<file path="config.mk">
export PLATFORM = ihp-sg13g2
export DESIGN_NAME = corevx_mem_arbiter
export DESIGN_NICKNAME = d
export VERILOG_FILES = /design/src/rtl/corevx_mem_arbiter.sv
export SDC_FILE = /design/constraint.sdc
export NUM_CORES = 1
export LEC_CHECK = 0
export ABC_AREA = 1
export BUFFER_PORTS_ARGS = -buffer_cell sg13g2_buf_2
export CAP_MARGIN = 15
export CORE_MARGIN = 20
export CORE_UTILIZATION = 35
export CTS_CLUSTER_SIZE = 8
export DETAILED_ROUTE_END_ITERATION = 8
export PLACE_DENSITY_LB_ADDON = 0.2
export SYNTH_ARGS = -nofsm -noshare
export SYNTH_HDL_FRONTEND = slang
export SYNTH_SLANG_ARGS = --single-unit
</file>
<file path="constraint.sdc">
create_clock -name clk -period 1.55 [get_ports clk]
set_input_delay 0.31 -clock clk [delete_from_list [all_inputs] [get_ports clk]]
set_output_delay 0.31 -clock clk [all_outputs]
set_load 0.05 [all_outputs]
</file>
<file path="src/rtl/corevx_mem_arbiter.sv">
// corevx_mem_arbiter: shares one Avalon burst slave between icache (m0) and dcache (m1); grant held per burst.
// Latency: one arbitration cycle (request seen at edge T drives s_read/s_write from T+1); data paths combinational.
// Backpressure: s_waitrequest mirrored to the granted master only; the other master sees waitrequest=1.
// Option COREVX_ARB_ROUND_ROBIN_EN: round-robin between masters; undefined gives fixed priority to m0.
module corevx_mem_arbiter #(
    parameter int BURST_W = 5
) (
    input  logic               clk,
    input  logic               rst,
    // master 0 (instruction cache)
    input  logic [33:0]        m0_address,
    input  logic [BURST_W-1:0] m0_burstcount,
    input  logic               m0_read,
    input  logic               m0_write,
    input  logic [31:0]        m0_writedata,
    input  logic [3:0]         m0_byteenable,
    output logic               m0_waitrequest,
    output logic [31:0]        m0_readdata,
    output logic               m0_readdatavalid,
    output logic [1:0]         m0_response,
    // master 1 (data cache)
    input  logic [33:0]        m1_address,
    input  logic [BURST_W-1:0] m1_burstcount,
    input  logic               m1_read,
    input  logic               m1_write,
    input  logic [31:0]        m1_writedata,
    input  logic [3:0]         m1_byteenable,
    output logic               m1_waitrequest,
    output logic [31:0]        m1_readdata,
    output logic               m1_readdatavalid,
    output logic [1:0]         m1_response,
    // slave port
    output logic [33:0]        s_address,
    output logic [BURST_W-1:0] s_burstcount,
    output logic               s_read,
    output logic               s_write,
    output logic [31:0]        s_writedata,
    output logic [3:0]         s_byteenable,
    input  logic               s_waitrequest,
    input  logic               s_readdatavalid,
    input  logic [31:0]        s_readdata,
    input  logic [1:0]         s_response
);

    typedef enum logic [1:0] {
        ST_IDLE  = 2'd0,
        ST_CMD   = 2'd1,
        ST_RDATA = 2'd2,
        ST_WDATA = 2'd3
    } state_t;

    localparam logic [BURST_W-1:0] ONE = {{(BURST_W-1){1'b0}}, 1'b1};

    state_t             r_state;
    state_t             w_next_state;
    logic               r_grant;
    logic [BURST_W-1:0] r_beats_left;
    logic [33:0]        r_addr;
    logic [BURST_W-1:0] r_bc;
`ifdef COREVX_ARB_ROUND_ROBIN_EN
    logic               r_last;
`endif

    logic [33:0]        w_g_addr;
    logic [BURST_W-1:0] w_g_bc_raw;
    logic [BURST_W-1:0] w_g_bc;
    logic               w_g_read;
    logic               w_g_write;
    logic [31:0]        w_g_wdata;
    logic [3:0]         w_g_be;
    logic               w_req0;
    logic               w_req1;
    logic               w_winner;
    logic               w_cmd_rd_acc;
    logic               w_cmd_wr_acc;
    logic               w_cmd_drop;
    logic               w_rd_beat;
    logic               w_wr_beat;
    logic               w_burst_done;
    logic               w_g_wait;
    logic               w_g_rdv;

    // Select the granted master's command and pick the next winner.
    always_comb begin
        w_g_addr   = r_grant ? m1_address    : m0_address;
        w_g_bc_raw = r_grant ? m1_burstcount : m0_burstcount;
        w_g_read   = r_grant ? m1_read       : m0_read;
        w_g_write  = r_grant ? m1_write      : m0_write;
        w_g_wdata  = r_grant ? m1_writedata  : m0_writedata;
        w_g_be     = r_grant ? m1_byteenable : m0_byteenable;
        // A zero burstcount is treated as a single beat.
        w_g_bc     = (w_g_bc_raw == '0) ? ONE : w_g_bc_raw;
        w_req0     = m0_read | m0_write;
        w_req1     = m1_read | m1_write;
`ifdef COREVX_ARB_ROUND_ROBIN_EN
        // Contention goes to whoever did not finish the previous burst.
        w_winner   = (w_req0 && w_req1) ? ~r_last : w_req1;
`else
        w_winner   = ~w_req0;
`endif
        w_cmd_rd_acc = (r_state == ST_CMD) && w_g_read && !s_waitrequest;
        w_cmd_wr_acc = (r_state == ST_CMD) && !w_g_read && w_g_write && !s_waitrequest;
        w_cmd_drop   = (r_state == ST_CMD) && !w_g_read && !w_g_write;
        w_rd_beat    = (r_state == ST_RDATA) && s_readdatavalid;
        w_wr_beat    = (r_state == ST_WDATA) && w_g_write && !s_waitrequest;
        w_burst_done = (w_cmd_wr_acc && (w_g_bc == ONE))
                     || ((w_rd_beat || w_wr_beat) && (r_beats_left == ONE));
    end

    // State register.
    always_ff @(posedge clk) begin
        if (rst) begin
            r_state <= ST_IDLE;
        end else begin
            r_state <= w_next_state;
        end
    end

    // Next-state decode.
    always_comb begin
        w_next_state = r_state;
        case (r_state)
            ST_IDLE: begin
                if (w_req0 || w_req1) w_next_state = ST_CMD;
            end
            ST_CMD: begin
                if (w_cmd_drop)        w_next_state = ST_IDLE;
                else if (w_cmd_rd_acc) w_next_state = ST_RDATA;
                else if (w_cmd_wr_acc) w_next_state = (w_g_bc == ONE) ? ST_IDLE : ST_WDATA;
            end
            ST_RDATA: begin
                if (w_rd_beat && (r_beats_left == ONE)) w_next_state = ST_IDLE;
            end
            ST_WDATA: begin
                if (w_wr_beat && (r_beats_left == ONE)) w_next_state = ST_IDLE;
            end
            default: w_next_state = ST_IDLE;
        endcase
    end

    // Grant, beat counter and captured command; winner history updates only on completed bursts.
    always_ff @(posedge clk) begin
        if (rst) begin
            r_grant      <= 1'b0;
            r_beats_left <= '0;
            r_addr       <= '0;
            r_bc         <= '0;
`ifdef COREVX_ARB_ROUND_ROBIN_EN
            r_last       <= 1'b1;
`endif
        end else begin
            if ((r_state == ST_IDLE) && (w_req0 || w_req1)) begin
                r_grant <= w_winner;
            end
            if (w_cmd_rd_acc) begin
                r_beats_left <= w_g_bc;
                r_addr       <= w_g_addr;
                r_bc         <= w_g_bc;
            end else if (w_cmd_wr_acc) begin
                r_beats_left <= w_g_bc - ONE;
                r_addr       <= w_g_addr;
                r_bc         <= w_g_bc;
            end else if (w_rd_beat || w_wr_beat) begin
                r_beats_left <= r_beats_left - ONE;
            end
`ifdef COREVX_ARB_ROUND_ROBIN_EN
            if (w_burst_done) begin
                r_last <= r_grant;
            end
`endif
        end
    end

    // Output decode: slave command, stall and read-return steering.
    always_comb begin
        s_address        = r_addr;
        s_burstcount     = r_bc;
        s_read           = 1'b0;
        s_write          = 1'b0;
        s_writedata      = w_g_wdata;
        s_byteenable     = w_g_be;
        w_g_wait         = 1'b1;
        w_g_rdv          = 1'b0;
        m0_readdatavalid = 1'b0;
        m0_readdata      = '0;
        m0_response      = 2'b00;
        m1_readdatavalid = 1'b0;
        m1_readdata      = '0;
        m1_response      = 2'b00;
        case (r_state)
            ST_CMD: begin
                s_address    = w_g_addr;
                s_burstcount = w_g_bc;
                s_read       = w_g_read;
                s_write      = w_g_write & ~w_g_read;
                w_g_wait     = s_waitrequest;
            end
            ST_RDATA: begin
                w_g_rdv = s_readdatavalid;
            end
            ST_WDATA: begin
                s_write  = w_g_write;
                w_g_wait = s_waitrequest;
            end
            default: begin
                s_read  = 1'b0;
            end
        endcase
        m0_waitrequest = r_grant ? 1'b1 : w_g_wait;
        m1_waitrequest = r_grant ? w_g_wait : 1'b1;
        if (w_g_rdv) begin
            if (r_grant) begin
                m1_readdatavalid = 1'b1;
                m1_readdata      = s_readdata;
                m1_response      = s_response;
            end else begin
                m0_readdatavalid = 1'b1;
                m0_readdata      = s_readdata;
                m0_response      = s_response;
            end
        end
    end

endmodule

</file>
<file path="ihp-sg13g2_excerpts/config.mk">
# From ihp-sg13g2/config.mk (excerpt)
# A value set with ?= is a default, which the design's own settings replace.
export DONT_USE_CELLS += \
sg13g2_lgcp_1 \
sg13g2_sighold \
sg13g2_slgcp_1 \
sg13g2_dfrbp_2
export IO_PLACER_V ?= Metal2
export IO_PLACER_H ?= Metal3
export MIN_ROUTING_LAYER    ?= Metal2
export MAX_ROUTING_LAYER    ?= Metal5
</file>
<file path="ihp-sg13g2_excerpts/tech.lef">
# From ihp-sg13g2/lef/sg13g2_tech.lef (excerpt)
LAYER Metal2
  TYPE ROUTING ;
  DIRECTION VERTICAL ;
  PITCH 0.48 ;
  WIDTH 0.20 ;
END Metal2
LAYER Metal3
  TYPE ROUTING ;
  DIRECTION HORIZONTAL ;
  PITCH 0.42 ;
  WIDTH 0.20 ;
END Metal3
LAYER Metal4
  TYPE ROUTING ;
  DIRECTION VERTICAL ;
  PITCH 0.48 ;
  WIDTH 0.20 ;
END Metal4
LAYER Metal5
  TYPE ROUTING ;
  DIRECTION HORIZONTAL ;
  PITCH 0.42 ;
  WIDTH 0.20 ;
END Metal5
# From ihp-sg13g2/lef/sg13g2_stdcell.lef (excerpt)
SITE CoreSite
  CLASS CORE ;
  SIZE 0.48 BY 3.78 ;
END CoreSite
</file>
<file path="ihp-sg13g2_excerpts/setRC.tcl">
# From ihp-sg13g2/setRC.tcl (excerpt)
# kohm/um and pF/um, for estimates until the routed wires are extracted.
set_layer_rc -layer Metal2 -resistance 2.53519E-03 -capacitance 1.69121E-04
set_layer_rc -layer Metal3 -resistance 1.54329E-03 -capacitance 1.82832E-04
set_layer_rc -layer Metal4 -resistance 6.31424E-04 -capacitance 1.66454E-04
set_layer_rc -layer Metal5 -resistance 6.84051E-04 -capacitance 8.57431E-05
set_wire_rc -signal -resistance 2.07259E-03 -capacitance 1.73072E-04
set_wire_rc -clock -resistance 2.48603E-03 -capacitance 1.44812E-04
</file>
<file path="ihp-sg13g2_excerpts/cells.lib">
/* Excerpt of the cell library that the flow read, with its values unchanged. It holds, for a
   selection of cell families, the type with the most total area after synthesis of the first run.
   Some cells of the worst setup path after synthesis of the first run are included. Some of that
   path's arcs have their delay table, with only the index points near the path's slews and loads.
   Further tables are examples, with their first few index points only. Other cells, attributes and
   tables are omitted. */
/* ihp-sg13g2/lib/sg13g2_stdcell_typ_1p20V_25C.lib */
library (sg13g2_stdcell_typ_1p20V_25C) {
  delay_model : table_lookup;
  capacitive_load_unit (1,pf);
  leakage_power_unit : "1pW";
  time_unit : "1ns";
  voltage_unit : "1V";
  nom_temperature : 25;
  nom_voltage : 1.2;
  operating_conditions (sg13g2_stdcell_typ_1p20V_25C) {
    process : 1;
    temperature : 25;
    voltage : 1.2;
  }
  lu_table_template (TIMING_DELAY_7x7ds1) {
    variable_1 : input_net_transition;
    variable_2 : total_output_net_capacitance;
  }
  power_lut_template (passive_POWER_7x1ds1) {
    variable_1 : input_transition_time;
  }
  cell (sg13g2_a21oi_1) {
    area : 9.072;
    cell_leakage_power : 114.477;
    pin (Y) {
      direction : "output";
      function : "!((A1*A2)+B1)";
      max_capacitance : 0.3;
    }
    pin (A1) {
      direction : "input";
      capacitance : 0.00301392;
    }
    pin (A2) {
      direction : "input";
      capacitance : 0.00304949;
    }
    pin (B1) {
      direction : "input";
      capacitance : 0.00287829;
    }
  }
  cell (sg13g2_dfrbpq_1) {
    area : 48.9888;
    cell_leakage_power : 510.516;
    pin (Q) {
      direction : "output";
      function : "IQ";
      max_capacitance : 0.3;
      timing () {
        related_pin : "CLK";
        timing_sense : non_unate;
        timing_type : rising_edge;
        cell_rise (TIMING_DELAY_7x7ds1) {
          index_1 ("0.0186, 0.0966");
          index_2 ("0.001, 0.0234");
          values ( \
            "0.156312, 0.221556", \
            "0.193883, 0.259702" \
          );
        }
      }
    }
    pin (CLK) {
      direction : "input";
      capacitance : 0.00276968;
      internal_power () {
        rise_power (passive_POWER_7x1ds1) {
          index_1 ("0.0186, 0.0966");
          values ( \
            "0.0110468, 0.0106605" \
          );
        }
      }
    }
    pin (D) {
      direction : "input";
      capacitance : 0.00141962;
    }
    pin (RESET_B) {
      direction : "input";
      capacitance : 0.00508666;
    }
    ff (IQ,IQN) {
      clear : "RESET_B'";
      clocked_on : "CLK";
      next_state : "D";
    }
  }
  cell (sg13g2_inv_1) {
    area : 5.4432;
    pin (Y) {
      direction : "output";
      function : "!(A)";
      max_capacitance : 0.3;
      timing () {
        related_pin : "A";
        timing_sense : negative_unate;
        timing_type : combinational;
        cell_fall (TIMING_DELAY_7x7ds1) {
          index_1 ("0.174, 0.3294, 0.6408");
          index_2 ("0.001, 0.0234, 0.039");
          values ( \
            "0.0504068, 0.151895, 0.196172", \
            "0.0639681, 0.20284, 0.259958", \
            "0.0825663, 0.278092, 0.355484" \
          );
        }
      }
    }
    pin (A) {
      direction : "input";
      capacitance : 0.00286745;
    }
  }
  cell (sg13g2_mux2_1) {
    area : 18.144;
    cell_leakage_power : 246.339;
    pin (X) {
      direction : "output";
      function : "(!S*A0)+(S*A1)";
      max_capacitance : 0.3;
    }
    pin (A0) {
      direction : "input";
      capacitance : 0.00278055;
    }
    pin (A1) {
      direction : "input";
      capacitance : 0.00288461;
    }
    pin (S) {
      direction : "input";
      capacitance : 0.00505031;
    }
  }
  cell (sg13g2_nand2_1) {
    area : 7.2576;
    pin (Y) {
      direction : "output";
      function : "!(A*B)";
      max_capacitance : 0.3;
      timing () {
        related_pin : "A";
        timing_sense : negative_unate;
        timing_type : combinational;
        cell_fall (TIMING_DELAY_7x7ds1) {
          index_1 ("0.0186, 0.0966");
          index_2 ("0.001, 0.0234");
          values ( \
            "0.0301493, 0.124142", \
            "0.0529312, 0.165599" \
          );
        }
      }
    }
    pin (A) {
      direction : "input";
      capacitance : 0.00288593;
    }
    pin (B) {
      direction : "input";
      capacitance : 0.00297812;
    }
  }
  cell (sg13g2_nor2_1) {
    area : 7.2576;
    cell_leakage_power : 82.9235;
    pin (Y) {
      direction : "output";
      function : "!(A+B)";
      max_capacitance : 0.3;
      timing () {
        related_pin : "B";
        timing_sense : negative_unate;
        timing_type : combinational;
        cell_rise (TIMING_DELAY_7x7ds1) {
          index_1 ("0.0186, 0.0966");
          index_2 ("0.0234, 0.039, 0.0648");
          values ( \
            "0.167884, 0.257977, 0.406183", \
            "0.203188, 0.293381, 0.442158" \
          );
        }
      }
    }
    pin (A) {
      direction : "input";
      capacitance : 0.00304068;
    }
    pin (B) {
      direction : "input";
      capacitance : 0.00291906;
    }
  }
}
</file>
; Word level (Yosys, flattened, before mapping)
; Cells that the tools add are included.
[word_totals]
in_bits = 192
regBits = 47
out_inout_bits = 149
[op_classes]
bitwise = 5
add_sub_neg = 2
n_reduce_logical = 23
n_eq_ne = 9
n_mux = 42
[ops]
columns = op, n
row1 = 32-bit 2-to-1 mux, 5
row2 = 34-bit 2-to-1 mux, 4
row3 = 5-bit 2-to-1 mux, 8
row4 = 2-bit 2-to-1 mux, 11
row5 = 1-bit logical AND, 12
row6 = 1-bit 2-to-1 mux, 11
row7 = 5-bit by 1-bit equality test with 1-bit output (second input constant), 2
row8 = 5-bit by 1-bit subtractor with 5-bit output (second input constant), 2
row9 = 2-bit one-hot mux with 4 select lines, 1
row10 = 5-bit logical NOT, 1
row11 = 2-bit equality test (second input constant), 2
row12 = 4-bit 2-to-1 mux, 1
row13 = 2-bit by 1-bit != test with 1-bit output (second input constant), 2
row14 = 4-bit != test (second input constant), 1
row15 = 4-bit AND reduction, 1
row16 = 1-bit logical NOT, 3
row17 = 3-bit nonzero test, 1
row18 = 2-bit by 1-bit equality test with 1-bit output (second input constant), 1
row19 = 2-bit logical NOT, 1
row20 = 1-bit logical OR, 2
row21 = 2-bit != test (second input constant), 1
row22 = 1-bit NOT, 2
row23 = 1-bit OR, 2
row24 = 1-bit one-hot mux with 2 select lines, 1
row25 = other kinds (3), 3

; Depth between registers and ports, before layout
; Gate-level depths: netlist of the first run.
[depth]
ltp_word = 9
mapped_depth = 13
ltp_nobuf = 12

; Worst setup path after synthesis of the first run
; Ideal clock, no wire load.
[synth_path]
kind = flip-flop to output port
from = reg r_state[1]
to = out m0_readdata[10]
stages_incl_launch_ff = 7
slack_ns = -0.218
arrival_time_ns = 1.458
path_buffers = 1
cell_sequence = dfrbpq_1 nor2b_1 nand2_1 nor2_1 inv_1 buf_1 nor2_1
[synth_between]
elab_chain_cells = 3
[synth_rtl]
columns = item, line_no
row1 = "start, declared", 54  ; state_t r_state;
row2 = "start signal, assigned", 115  ; r_state <= w_next_state;
row3 = 2-bit equality test, 190  ; case (r_state)
row4 = 1-bit 2-to-1 mux, 190
row5 = 32-bit 2-to-1 mux, 211  ; if (w_g_rdv) begin
row6 = "end, declared", 18  ; output logic [31:0] m0_readdata,
; Every way passes these cells.

; Worst setup path after layout of the first run
[layout_path]
from = reg r_state[0]
to = out s_address[18]
[layout_between]
elab_chain_cells = 2
[layout_rtl]
columns = item, line_no
row1 = 2-bit by 1-bit equality test with 1-bit output, 190
row2 = 34-bit 2-to-1 mux, 190
row3 = "end, declared", 33  ; output logic [33:0] s_address,
; Every way passes these cells.

; The excerpt's cells in the synthesized netlist of the first run
[synth_cells_by_type]
columns = cell, n, area_um2
row1 = dfrbpq_1, 47, 2302.5
row2 = nor2_1, 188, 1364.4
row3 = a21oi_1, 85, 771.1
row4 = mux2_1, 36, 653.2
row5 = inv_1, 56, 304.8
row6 = nand2_1, 29, 210.5
row7 = other types (23), 182, 1752.7
row8 = total, 623, 7359.2

; Worst setup path after synthesis of the first run, arc by arc
; Ideal clock, no wire load.
[synth_path_start]
kind = flip-flop to output port
launch_clock_arrival_ns = 0.0000
[synth_arcs]
columns = cell, arc, edge_in_out, in_slew_ns, output_load_pF, cell_delay_ns
row1 = dfrbpq_1, CLK to Q, rise to rise, 0.0000, 0.0112, 0.1771
row2 = nor2b_1, B_N to Y, rise to rise, 0.0565, 0.0062, 0.1188
row3 = nand2_1, A to Y, rise to fall, 0.0768, 0.0088, 0.0848
row4 = nor2_1, B to Y, fall to rise, 0.0703, 0.0529, 0.3616
row5 = inv_1, A to Y, rise to fall, 0.4445, 0.0181, 0.1927
row6 = buf_1, A to X, fall to fall, 0.1431, 0.0284, 0.1663
row7 = nor2_1, B to Y, fall to rise, 0.0960, 0.0500, 0.3566
[synth_capture]
arrival_time_ns = 1.4579
t_required_ns = 1.2400
slack_ns = -0.2179

==> flow_summary.json, run 1 <==
{
  "status": "finished, final reports clean",
  "die-area_mm2": 0.03423,
  "fin_ws_ps": 77.57,
  "tightestPinTransition_ps": 233.3,
  "num_rows": 37,
  "syn2layout_area_growth_pct": 58.23,
  "start_kind": "flip-flop",
  "setup_viol": 0,
  "powerDensity_mw_per_mm2": 674.1,
  "arrival_ps": 1160,
  "overflow": 0,
  "ys_warn_count": 1,
  "p_leak_nw": 596.2,
  "viasPerCell": 4.885,
  "period_minus_slack_ps": 1472,
  "fanout_violations": 0,
  "syn_area_mm2": 0.007359,
  "path_max_fanout": 8,
  "clockBufferDepth": 2,
  "rsz0062_at_grt": "true",
  "grt_max_degree": 9,
  "ys_ff_latch": 47,
  "drv_cap": 0,
  "hpwl_mm": 22.50,
  "numCtsBuffers": 9,
  "power_mw": 7.850,
  "finalHoldWorstSlack_ps": 288.2,
  "finClkSkew_ps": 1.802,
  "nNetsFinal": 1260,
  "die_w_um": 185.0,
  "start_util_pct": 36.42,
  "clkLatencyLatePin_ps": 170,
  "grt_pass1_wl_mm": 35.45,
  "crit_required_ps": 1240,
  "cts_root_buf": "buf_8",
  "pre_cts_slack_ps": 90.79,
  "drt_iter0_markers": 200,
  "r2r_cells": 12,
  "core_area_mm2": 0.02021,
  "fp.dieH_um": 185.0,
  "ys_seq_area_share_pct": 31.29,
  "critPathKind": "flip-flop to primary output",
  "hold_viol_final": 0,
  "synth_cells": 623,
  "num-fill-cells": 1258,
  "multi_input_area_mm2": 0.004320,
  "grtUsageTotal_pct": 9.225,
  "drive_gt1_share_pct": 39.83,
  "vias": 5212,
  "slew_headroom_pct": 90.70,
  "grt_antenna_before_repair": 0,
  "seqCellArea_mm2": 0.002306,
  "wl_per_cell_um": 23.76,
  "tapCellCount": 0,
  "clk_pin_slew_ps": 30,
  "fmax_ghz": 0.6792,
  "synth.largest_area_cell": "dfrbpq_1",
  "antenna_left": 0,
  "cts-htree-levels": 3,
  "cts_num_sinks": 47,
  "drv_slew": 0,
  "hold_class": "flip-flop to flip-flop",
  "antennaDiodeCount": 0,
  "synth_cell_types": 29,
  "finalCritPeriodShare_pct": 95.00,
  "dr.pass1.iters": 4,
  "yosysTopAreaCellShare_pct": 31.29,
  "cts_tree": "done",
  "syn_avg_cell_area_um2": 11.81,
  "min_path_cells": 2,
  "portBuffers": 340,
  "drc": 0,
  "gp_congestion": 0.6034,
  "pin_count": 341,
  "grt_pass1_vias": 5034,
  "vdd_drop_max_mv": 9.220,
  "cp-end-kind": "primary output",
  "synth_area_leaders": "dfrbpq_1 (31%), nor2_1 (19%), a21oi_1 (10%), mux2_1 (8.9%), o21ai_1 (7.1%)",
  "routed_wl_mm": 25.35
}
==> registers in the layout, summed over array words and instances, names as in the netlist <==
register      count
r_beats_left      5
r_grant           1
r_state           2
r_addr           34
r_bc              5
==> critical path, stage by stage, from the launching register on <==
cell,delay (ps)
dfrbpq_2,220
inv_1,60
nor2_1,80
buf_2,100
buf_8,80
buf_8,70
buf_2,100
buf_1,80
nor2_1,40
a21oi_2,70
buf_8,100
==> through the flow <==
stage	instance area (µm²)	TNS [ps]	cells	util (%)
CTS	11340	0	1058	56.10
detailed placement	11060	0	1048	54.71
floorplan	7700	-2549	669	-
global placement	11040	0	1046	54.64
finish	11640	0	1067	57.63
global route	11640	-106.6	1067	57.63
==> cell families (layout without fill, tap and decap cells) <==
family	Yosys count	count (layout)	synth area share, %
xor gates and xnor gates	1	1	0.1972
other	1	47	0.09862
buffers and inverters	104	502	10.48
DFF	47	47	31.29
muxes	36	36	8.876
and+or+nand+nor	289	289	31.04
AOI/OAI and AO/OA	145	145	18.02
==> worst paths after layout <==
kind | start | to | slack (ps)
max reg2reg | r_state[0]$_SDFFE_PP0P_ | r_addr[29]$_SDFFE_PP0P_ | 150
max | r_state[0]$_SDFFE_PP0P_ | s_address[18] | 80
min | r_bc[2]$_SDFFE_PP0P_ | r_bc[2]$_SDFFE_PP0P_ | 290
min reg2reg | r_bc[2]$_SDFFE_PP0P_ | r_bc[2]$_SDFFE_PP0P_ | 290
==> placed cells by master (no fill, tap or decap), types with 3 or more instances in the layout <==
cell type / count
buf_2: 341
nor2_1: 184
a21oi_1: 82
o21ai_1: 58
inv_1: 55
buf_1: 55
tiehi: 47
dfrbpq_1: 45
nand2b_1: 36
mux2_1: 36
nand2_1: 27
buf_4: 24
buf_8: 20
nand2_2: 14
nor2_2: 10
nand3_1: 6
inv_4: 4
a21oi_2: 4
inv_2: 3
nand4_1: 3
==> timing repair <==
item                                    in CTS  in global routing
hold buffers                                 0                  0
pin swaps                                    0                  1
gates resized for setup                     19                 51
setup buffers                                0                  9
cloned                                       0                  0
endpoints found under the setup margin      85                102
==> power by group <==
part / total (mW) / switching (mW) / internal, mW
Combinational: 5.02 / 3.24 / 1.78
Clock: 0.719 / 0.290 / 0.428
Sequential: 2.12 / 0.107 / 2.01
Total: 7.85 / 3.64 / 4.21
==> cells in the mapped netlist <==
library cell / number
nand3b_1: 1
buf_2: 2
inv_2: 3
inv_4: 2
xnor2_1: 1
nand4_1: 3
a221oi_1: 1
nand2_1: 29
nor4_1: 1
nor3_1: 2
buf_1: 30
nand2b_2: 1
nor2b_1: 2
buf_4: 8
inv_1: 56
tiehi: 1
buf_8: 3
mux2_1: 36
nand3_1: 6
nor2_1: 188
nor2b_2: 1
nand2b_1: 36
dfrbpq_1: 47
nor2_2: 6
nand2_2: 12
a21oi_1: 85
a21oi_2: 1
and3_1: 1
o21ai_1: 58
==> final cells by class <==
type	count	area share, %
multi-input combinational	471	37.10
inverter	61	3.085
timing repair buffer	431	35.21
clock inverter	1	0.04674
sequential	47	19.80
clock buffer	9	1.823
tie	47	2.929
==> routing by layer <==
metal   vias to the layer above  routed length, µm  global-route usage [%]
Metal1                     2869                  -                       -
Metal2                     2264              13180                   21.89
Metal3                       73              11730                   15.44
Metal4                        6                370                  0.1589
Metal5                        -                 72                  0.1138
Note: power is estimated with default switching activity, not from simulation.
==> run 2, diff against run 1 <==
--- a/config.mk
+++ b/config.mk
@@ -8,11 +8,14 @@
 export ABC_AREA = 1
 export BUFFER_PORTS_ARGS = -buffer_cell sg13g2_buf_2
 export CAP_MARGIN = 15
+export CELL_PAD_IN_SITES_DETAIL_PLACEMENT = 1
+export CELL_PAD_IN_SITES_GLOBAL_PLACEMENT = 1
 export CORE_MARGIN = 20
-export CORE_UTILIZATION = 35
+export CORE_UTILIZATION = 30
 export CTS_CLUSTER_SIZE = 8
 export DETAILED_ROUTE_END_ITERATION = 8
 export PLACE_DENSITY_LB_ADDON = 0.2
+export SLEW_MARGIN = 20
 export SYNTH_ARGS = -nofsm -noshare
 export SYNTH_HDL_FRONTEND = slang
 export SYNTH_SLANG_ARGS = --single-unit
==> flow_summary.json, run 2 (synthesis gave the netlist of run 1 again) <==
{
  "rsz0062_at_grt": "true",
  "critPathKind": "flip-flop to primary output",
  "tightestPinTransition_ps": 237.9,
  "die-area_mm2": 0.03866,
  "regMostFlops": "r_addr",
  "grt_antenna_before_repair": 0,
  "grt_pass1_wl_mm": 40.28,
  "grtUsageTotal_pct": 9.374,
  "largest_reg_flops": 34,
  "grt_pass1_vias": 5285,
  "clkLatencyLatePin_ps": 170,
  "powerDensity_mw_per_mm2": 676.8,
  "vdd_drop_max_mv": 16.50,
  "num_rows": 40,
  "p_comb_share_pct": 64.8,
  "finalHoldWorstSlack_ps": 286.4,
  "die_w_um": 196.6,
  "routed_wl_mm": 29.02,
  "arrival_ps": 1150,
  "setup_viol": 0,
  "hold_buffers": 0,
  "layout_commonest_cell": "buf_2",
  "switching_power_mw": 3.763,
  "crit_required_ps": 1240,
  "finalSetupTns_ps": 0,
  "p_int_mw": 4.305,
  "finClkSkew_ps": 3.175,
  "p_leak_nw": 695.5,
  "reg.largest.list": "r_addr x34, r_bc x5, r_beats_left x5",
  "cts_root_buf": "buf_8",
  "start_util_pct": 31.20,
  "start_kind": "flip-flop",
  "pin_count": 341,
  "wl_per_cell_um": 27.09,
  "dr.pass1.iters": 4,
  "numCtsBuffers": 9,
  "drv_cap": 0,
  "drc": 0,
  "drt_iter0_markers": 165,
  "grt_max_degree": 9,
  "layout_common_cells": "buf_2 (314), nor2_1 (179), a21oi_1 (78)",
  "syn2layout_area_growth_pct": 61.98,
  "tapCellCount": 0,
  "core_area_mm2": 0.02359,
  "cts_tree": "done",
  "slew_headroom_pct": 90.51,
  "drive_gt1_share_pct": 40.43,
  "drv_slew": 0,
  "cts-htree-levels": 3,
  "clk_pin_slew_ps": 30,
  "switching_share_pct": 46.64,
  "clockBufferDepth": 2,
  "viasPerCell": 4.844,
  "finalCritPeriodShare_pct": 94.22,
  "fmax_ghz": 0.6848,
  "cp-end-kind": "primary output",
  "hpwl_mm": 25.68,
  "antennaDiodeCount": 0,
  "period_minus_slack_ps": 1460,
  "hold_viol_final": 0,
  "status": "finished, final reports clean",
  "cts_num_sinks": 47,
  "overflow": 0,
  "vias": 5188,
  "gp_congestion": 0.6461,
  "fp.dieH_um": 196.6,
  "portBuffers": 340,
  "hold_class": "flip-flop to flip-flop",
  "nNetsFinal": 1264,
  "p_clk_share_pct": 9.0,
  "fanout_violations": 0,
  "path_max_fanout": 8,
  "seqPwrFrac_pct": 26.2,
  "antenna_left": 0
}
[run 2: cell types whose count changed in the layout (fill, tap and decap cells not counted), sizes merged]
| cell | change |
|---|---|
| buf | +4 |
[run 2: final timing paths]
path / startpoint / endpoint / slack [ps] / depth (start not counted)
worst min register to register: r_bc[2]$_SDFFE_PP0P_ / r_bc[2]$_SDFFE_PP0P_ / 290 / 2
worst min-delay path: r_bc[2]$_SDFFE_PP0P_ / r_bc[2]$_SDFFE_PP0P_ / 290 / 2
worst max register to register: r_state[0]$_SDFFE_PP0P_ / r_addr[23]$_SDFFE_PP0P_ / 170 / 11
worst max-delay path: r_grant$_SDFFE_PP0P_ / s_address[30] / 90 / 8
[run 2: final cells by class]
| class | instances | area (µm²) |
|---|---|---|
| fill | 1868 | 11670 |
| multi-input combinational | 471 | 4360 |
| timing repair buffer | 435 | 4333 |
| sequential | 47 | 2306 |
| inverter | 61 | 362.9 |
| tie | 47 | 341.1 |
| clock buffer | 9 | 212.3 |
| clock inverter | 1 | 5.443 |
[run 2: worst max-delay path, stage by stage, from the launching register on]
cell      delay (ps)
dfrbpq_2         220
inv_4             70
buf_8            100
buf_1             80
buf_2            140
nand2b_1          90
o21ai_1           80
a21oi_2          100
buf_8            100
[run 2: layer usage]
| metal | vias up | part of all wire, % | GRT usage (%) | routed length, µm |
|---|---|---|---|---|
| Metal3 | 18 | 40 | 14.01 | 11680 |
| Metal2 | 2294 | 59 | 24.71 | 17180 |
| Metal1 | 2876 | - | - | - |
| Metal5 | - | 0 | 0 | 0 |
| Metal4 | 0 | 0.53 | 0 | 154 |
[run 2: repair_timing]
action	4_1_cts	5_1_grt
setup endpoints to repair	108	98
setup buffers	0	19
pin swaps	0	17
resized for setup	27	82
[run 2: through the flow]
step           setup WS, ps  util, %  cell area [µm²]  power (mW)  instances
5_1_grt              -44.08    50.54            11920       8.532       1071
3_3_place_gp          58.46    46.68            11010       6.908       1042
4_1_cts               4.250    48.05            11330       7.769       1052
3_5_place_dp          36.18    46.68            11010       6.971       1042
2_1_floorplan        -42.49        -             7700       5.449        669
6_report              89.62    50.54            11920       8.068       1071
[run 2: power by group through the flow]
stage                     Clock [mW]  Combinational (mW)  Sequential [mW]
after global placement             0                4.79             2.12
after detailed placement           0                4.85             2.12
after global routing           0.793                5.61             2.13
final                          0.727                5.23             2.11
after floorplan                    0                3.36             2.09
after CTS                      0.754                4.90             2.11
==> run 3, diff against run 2 <==
--- a/config.mk
+++ b/config.mk
@@ -7,7 +7,7 @@
 export LEC_CHECK = 0
 export ABC_AREA = 1
 export BUFFER_PORTS_ARGS = -buffer_cell sg13g2_buf_2
-export CAP_MARGIN = 15
+export CAP_MARGIN = 20
 export CELL_PAD_IN_SITES_DETAIL_PLACEMENT = 1
 export CELL_PAD_IN_SITES_GLOBAL_PLACEMENT = 1
 export CORE_MARGIN = 20
@@ -15,7 +15,8 @@
 export CTS_CLUSTER_SIZE = 8
 export DETAILED_ROUTE_END_ITERATION = 8
 export PLACE_DENSITY_LB_ADDON = 0.2
-export SLEW_MARGIN = 20
+export RECOVER_POWER = 100
+export SLEW_MARGIN = 5
 export SYNTH_ARGS = -nofsm -noshare
 export SYNTH_HDL_FRONTEND = slang
 export SYNTH_SLANG_ARGS = --single-unit
==> flow_summary.json, run 3 (synthesis gave the netlist of run 1 again) <==
{
  "p_leak_nw": 700.2,
  "clk_pin_slew_ps": 30,
  "routed_wl_mm": 28.97,
  "finish.instance_area_mm2": 0.01174,
  "place_area_mm2": 0.01101,
  "core_area_mm2": 0.02359,
  "vias": 5202,
  "cts-htree-levels": 3,
  "finalCritPeriodShare_pct": 94.37,
  "drive_gt1_share_pct": 37.72,
  "arrival_ps": 1150,
  "cts_tree": "done",
  "nNetsFinal": 1264,
  "regMostFlops": "r_addr",
  "hold_class": "flip-flop to flip-flop",
  "status": "finished, final reports clean",
  "finalHoldWorstSlack_ps": 286.4,
  "pre_cts_slack_ps": 36.18,
  "gp_congestion": 0.6461,
  "dr.pass1.iters": 4,
  "fmax_ghz": 0.6837,
  "drv_slew": 0,
  "finClkSkew_ps": 2.982,
  "num_rows": 40,
  "wl_per_cell_um": 27.05,
  "vdd_drop_max_mv": 10.43,
  "crit_required_ps": 1240,
  "grt_max_degree": 9,
  "cts_root_buf": "buf_8",
  "drv_cap": 0,
  "hold_viol_final": 0,
  "grt_pass1_wl_mm": 40.28,
  "fin_ws_ps": 87.30,
  "grt_antenna_before_repair": 0,
  "slowest_stage": "dfrbpq_2",
  "setup_viol": 0,
  "start_util_pct": 31.20,
  "numCtsBuffers": 9,
  "antennaDiodeCount": 0,
  "cts_num_sinks": 47,
  "cpPeakStageDelay_ps": 230,
  "period_minus_slack_ps": 1463,
  "fanout_violations": 0,
  "path_max_fanout": 8,
  "reg.largest.list": "r_addr x34, r_bc x5, r_beats_left x5",
  "drc": 0,
  "antenna_left": 0,
  "layout_common_cells": "buf_2 (309), nor2_1 (181), buf_1 (82)",
  "power_mw": 7.983,
  "hpwl_mm": 25.68,
  "clkLatencyLatePin_ps": 170,
  "portBuffers": 340,
  "die_w_um": 196.6,
  "powerDensity_mw_per_mm2": 680.2,
  "die-area_mm2": 0.03866,
  "placed_cells": 1042,
  "crit_family": "buffers and inverters",
  "finalCoreUtilization_pct": 49.75,
  "viasPerCell": 4.857,
  "overflow": 0,
  "rsz0062_at_grt": "true",
  "critPathKind": "flip-flop to primary output",
  "start_kind": "flip-flop",
  "grt_pass1_vias": 5285,
  "cp_common_cell": "buf_2",
  "tightestPinTransition_ps": 333.3,
  "grtUsageTotal_pct": 9.374,
  "slew_headroom_pct": 86.71,
  "finalSetupTns_ps": 0,
  "clockBufferDepth": 2,
  "syn2layout_area_growth_pct": 59.47,
  "crit_buf_inv": 5,
  "tapCellCount": 0,
  "path_cells": "inv_4 > buf_8 > buf_1 > buf_2 > o21ai_1 > a21oi_1 > buf_2",
  "largest_reg_flops": 34,
  "drt_iter0_markers": 152,
  "stdcell_count": 1071,
  "layout_commonest_cell": "buf_2",
  "pin_count": 341,
  "fp.dieH_um": 196.6,
  "cp-end-kind": "primary output"
}
## run 3: changes by cell type in the layout (fill, tap and decap cells not counted), moves of 3 or more
cell,previous run,this run
buf_2,314,309
a21oi_1,78,81
a21oi_2,8,5
buf_1,60,82
buf_4,43,28
## run 3: what timing repair did
| action | 4_1_cts | 5_1_grt |
|---|---|---|
| resized for setup | 27 | 82 |
| setup buffers | 0 | 19 |
| cloned | 0 | 0 |
| pin swaps | 0 | 17 |
| setup endpoints to repair | 108 | 98 |
| hold buffers | 0 | 0 |
## run 3: cell type report
type | count | area [µm²]
multi-input combinational | 471 | 4329
fill | 1896 | 11850
tie | 47 | 341.1
sequential | 47 | 2306
clock buffer | 9 | 212.3
clock inverter | 1 | 5.443
timing repair buffer | 435 | 4182
inverter | 61 | 359.3
## run 3: worst register-to-register path, stage by stage (launching register included)
cell and delay, ps:
dfrbpq_2 210, inv_1 60, nor2_2 120, buf_1 100
nand2_1 90, nand2_1 110, nand2_2 130, buf_1 130
buf_1 150, nor2_1 80, a21oi_1 50, nor2_1 70
## run 3: path summary, 6_finish.rpt
kind	cells after the start	slack, ps	start	endpoint
worst min-delay path	2	290	r_bc[2]$_SDFFE_PP0P_	r_bc[2]$_SDFFE_PP0P_
worst min register to register	2	290	r_bc[2]$_SDFFE_PP0P_	r_bc[2]$_SDFFE_PP0P_
worst max register to register	11	150	r_state[0]$_SDFFE_PP0P_	r_addr[23]$_SDFFE_PP0P_
worst max-delay path	7	90	r_grant$_SDFFE_PP0P_	s_address[0]
## run 3: per-layer routing
layer / wire (µm) / up-vias / share of wire (%) / global-route usage [%]
Metal2: 17160 / 2300 / 59 / 24.71
Metal4: 144 / 0 / 0.50 / 0
Metal3: 11670 / 21 / 40 / 14.01
Metal5: 0 / - / 0 / 0
Metal1: - / 2881 / - / -
## run 3: report_power, final
| part | switching [mW] | internal, mW |
|---|---|---|
| Sequential | 0.103 | 2.01 |
| Clock | 0.302 | 0.429 |
| Combinational | 3.33 | 1.80 |
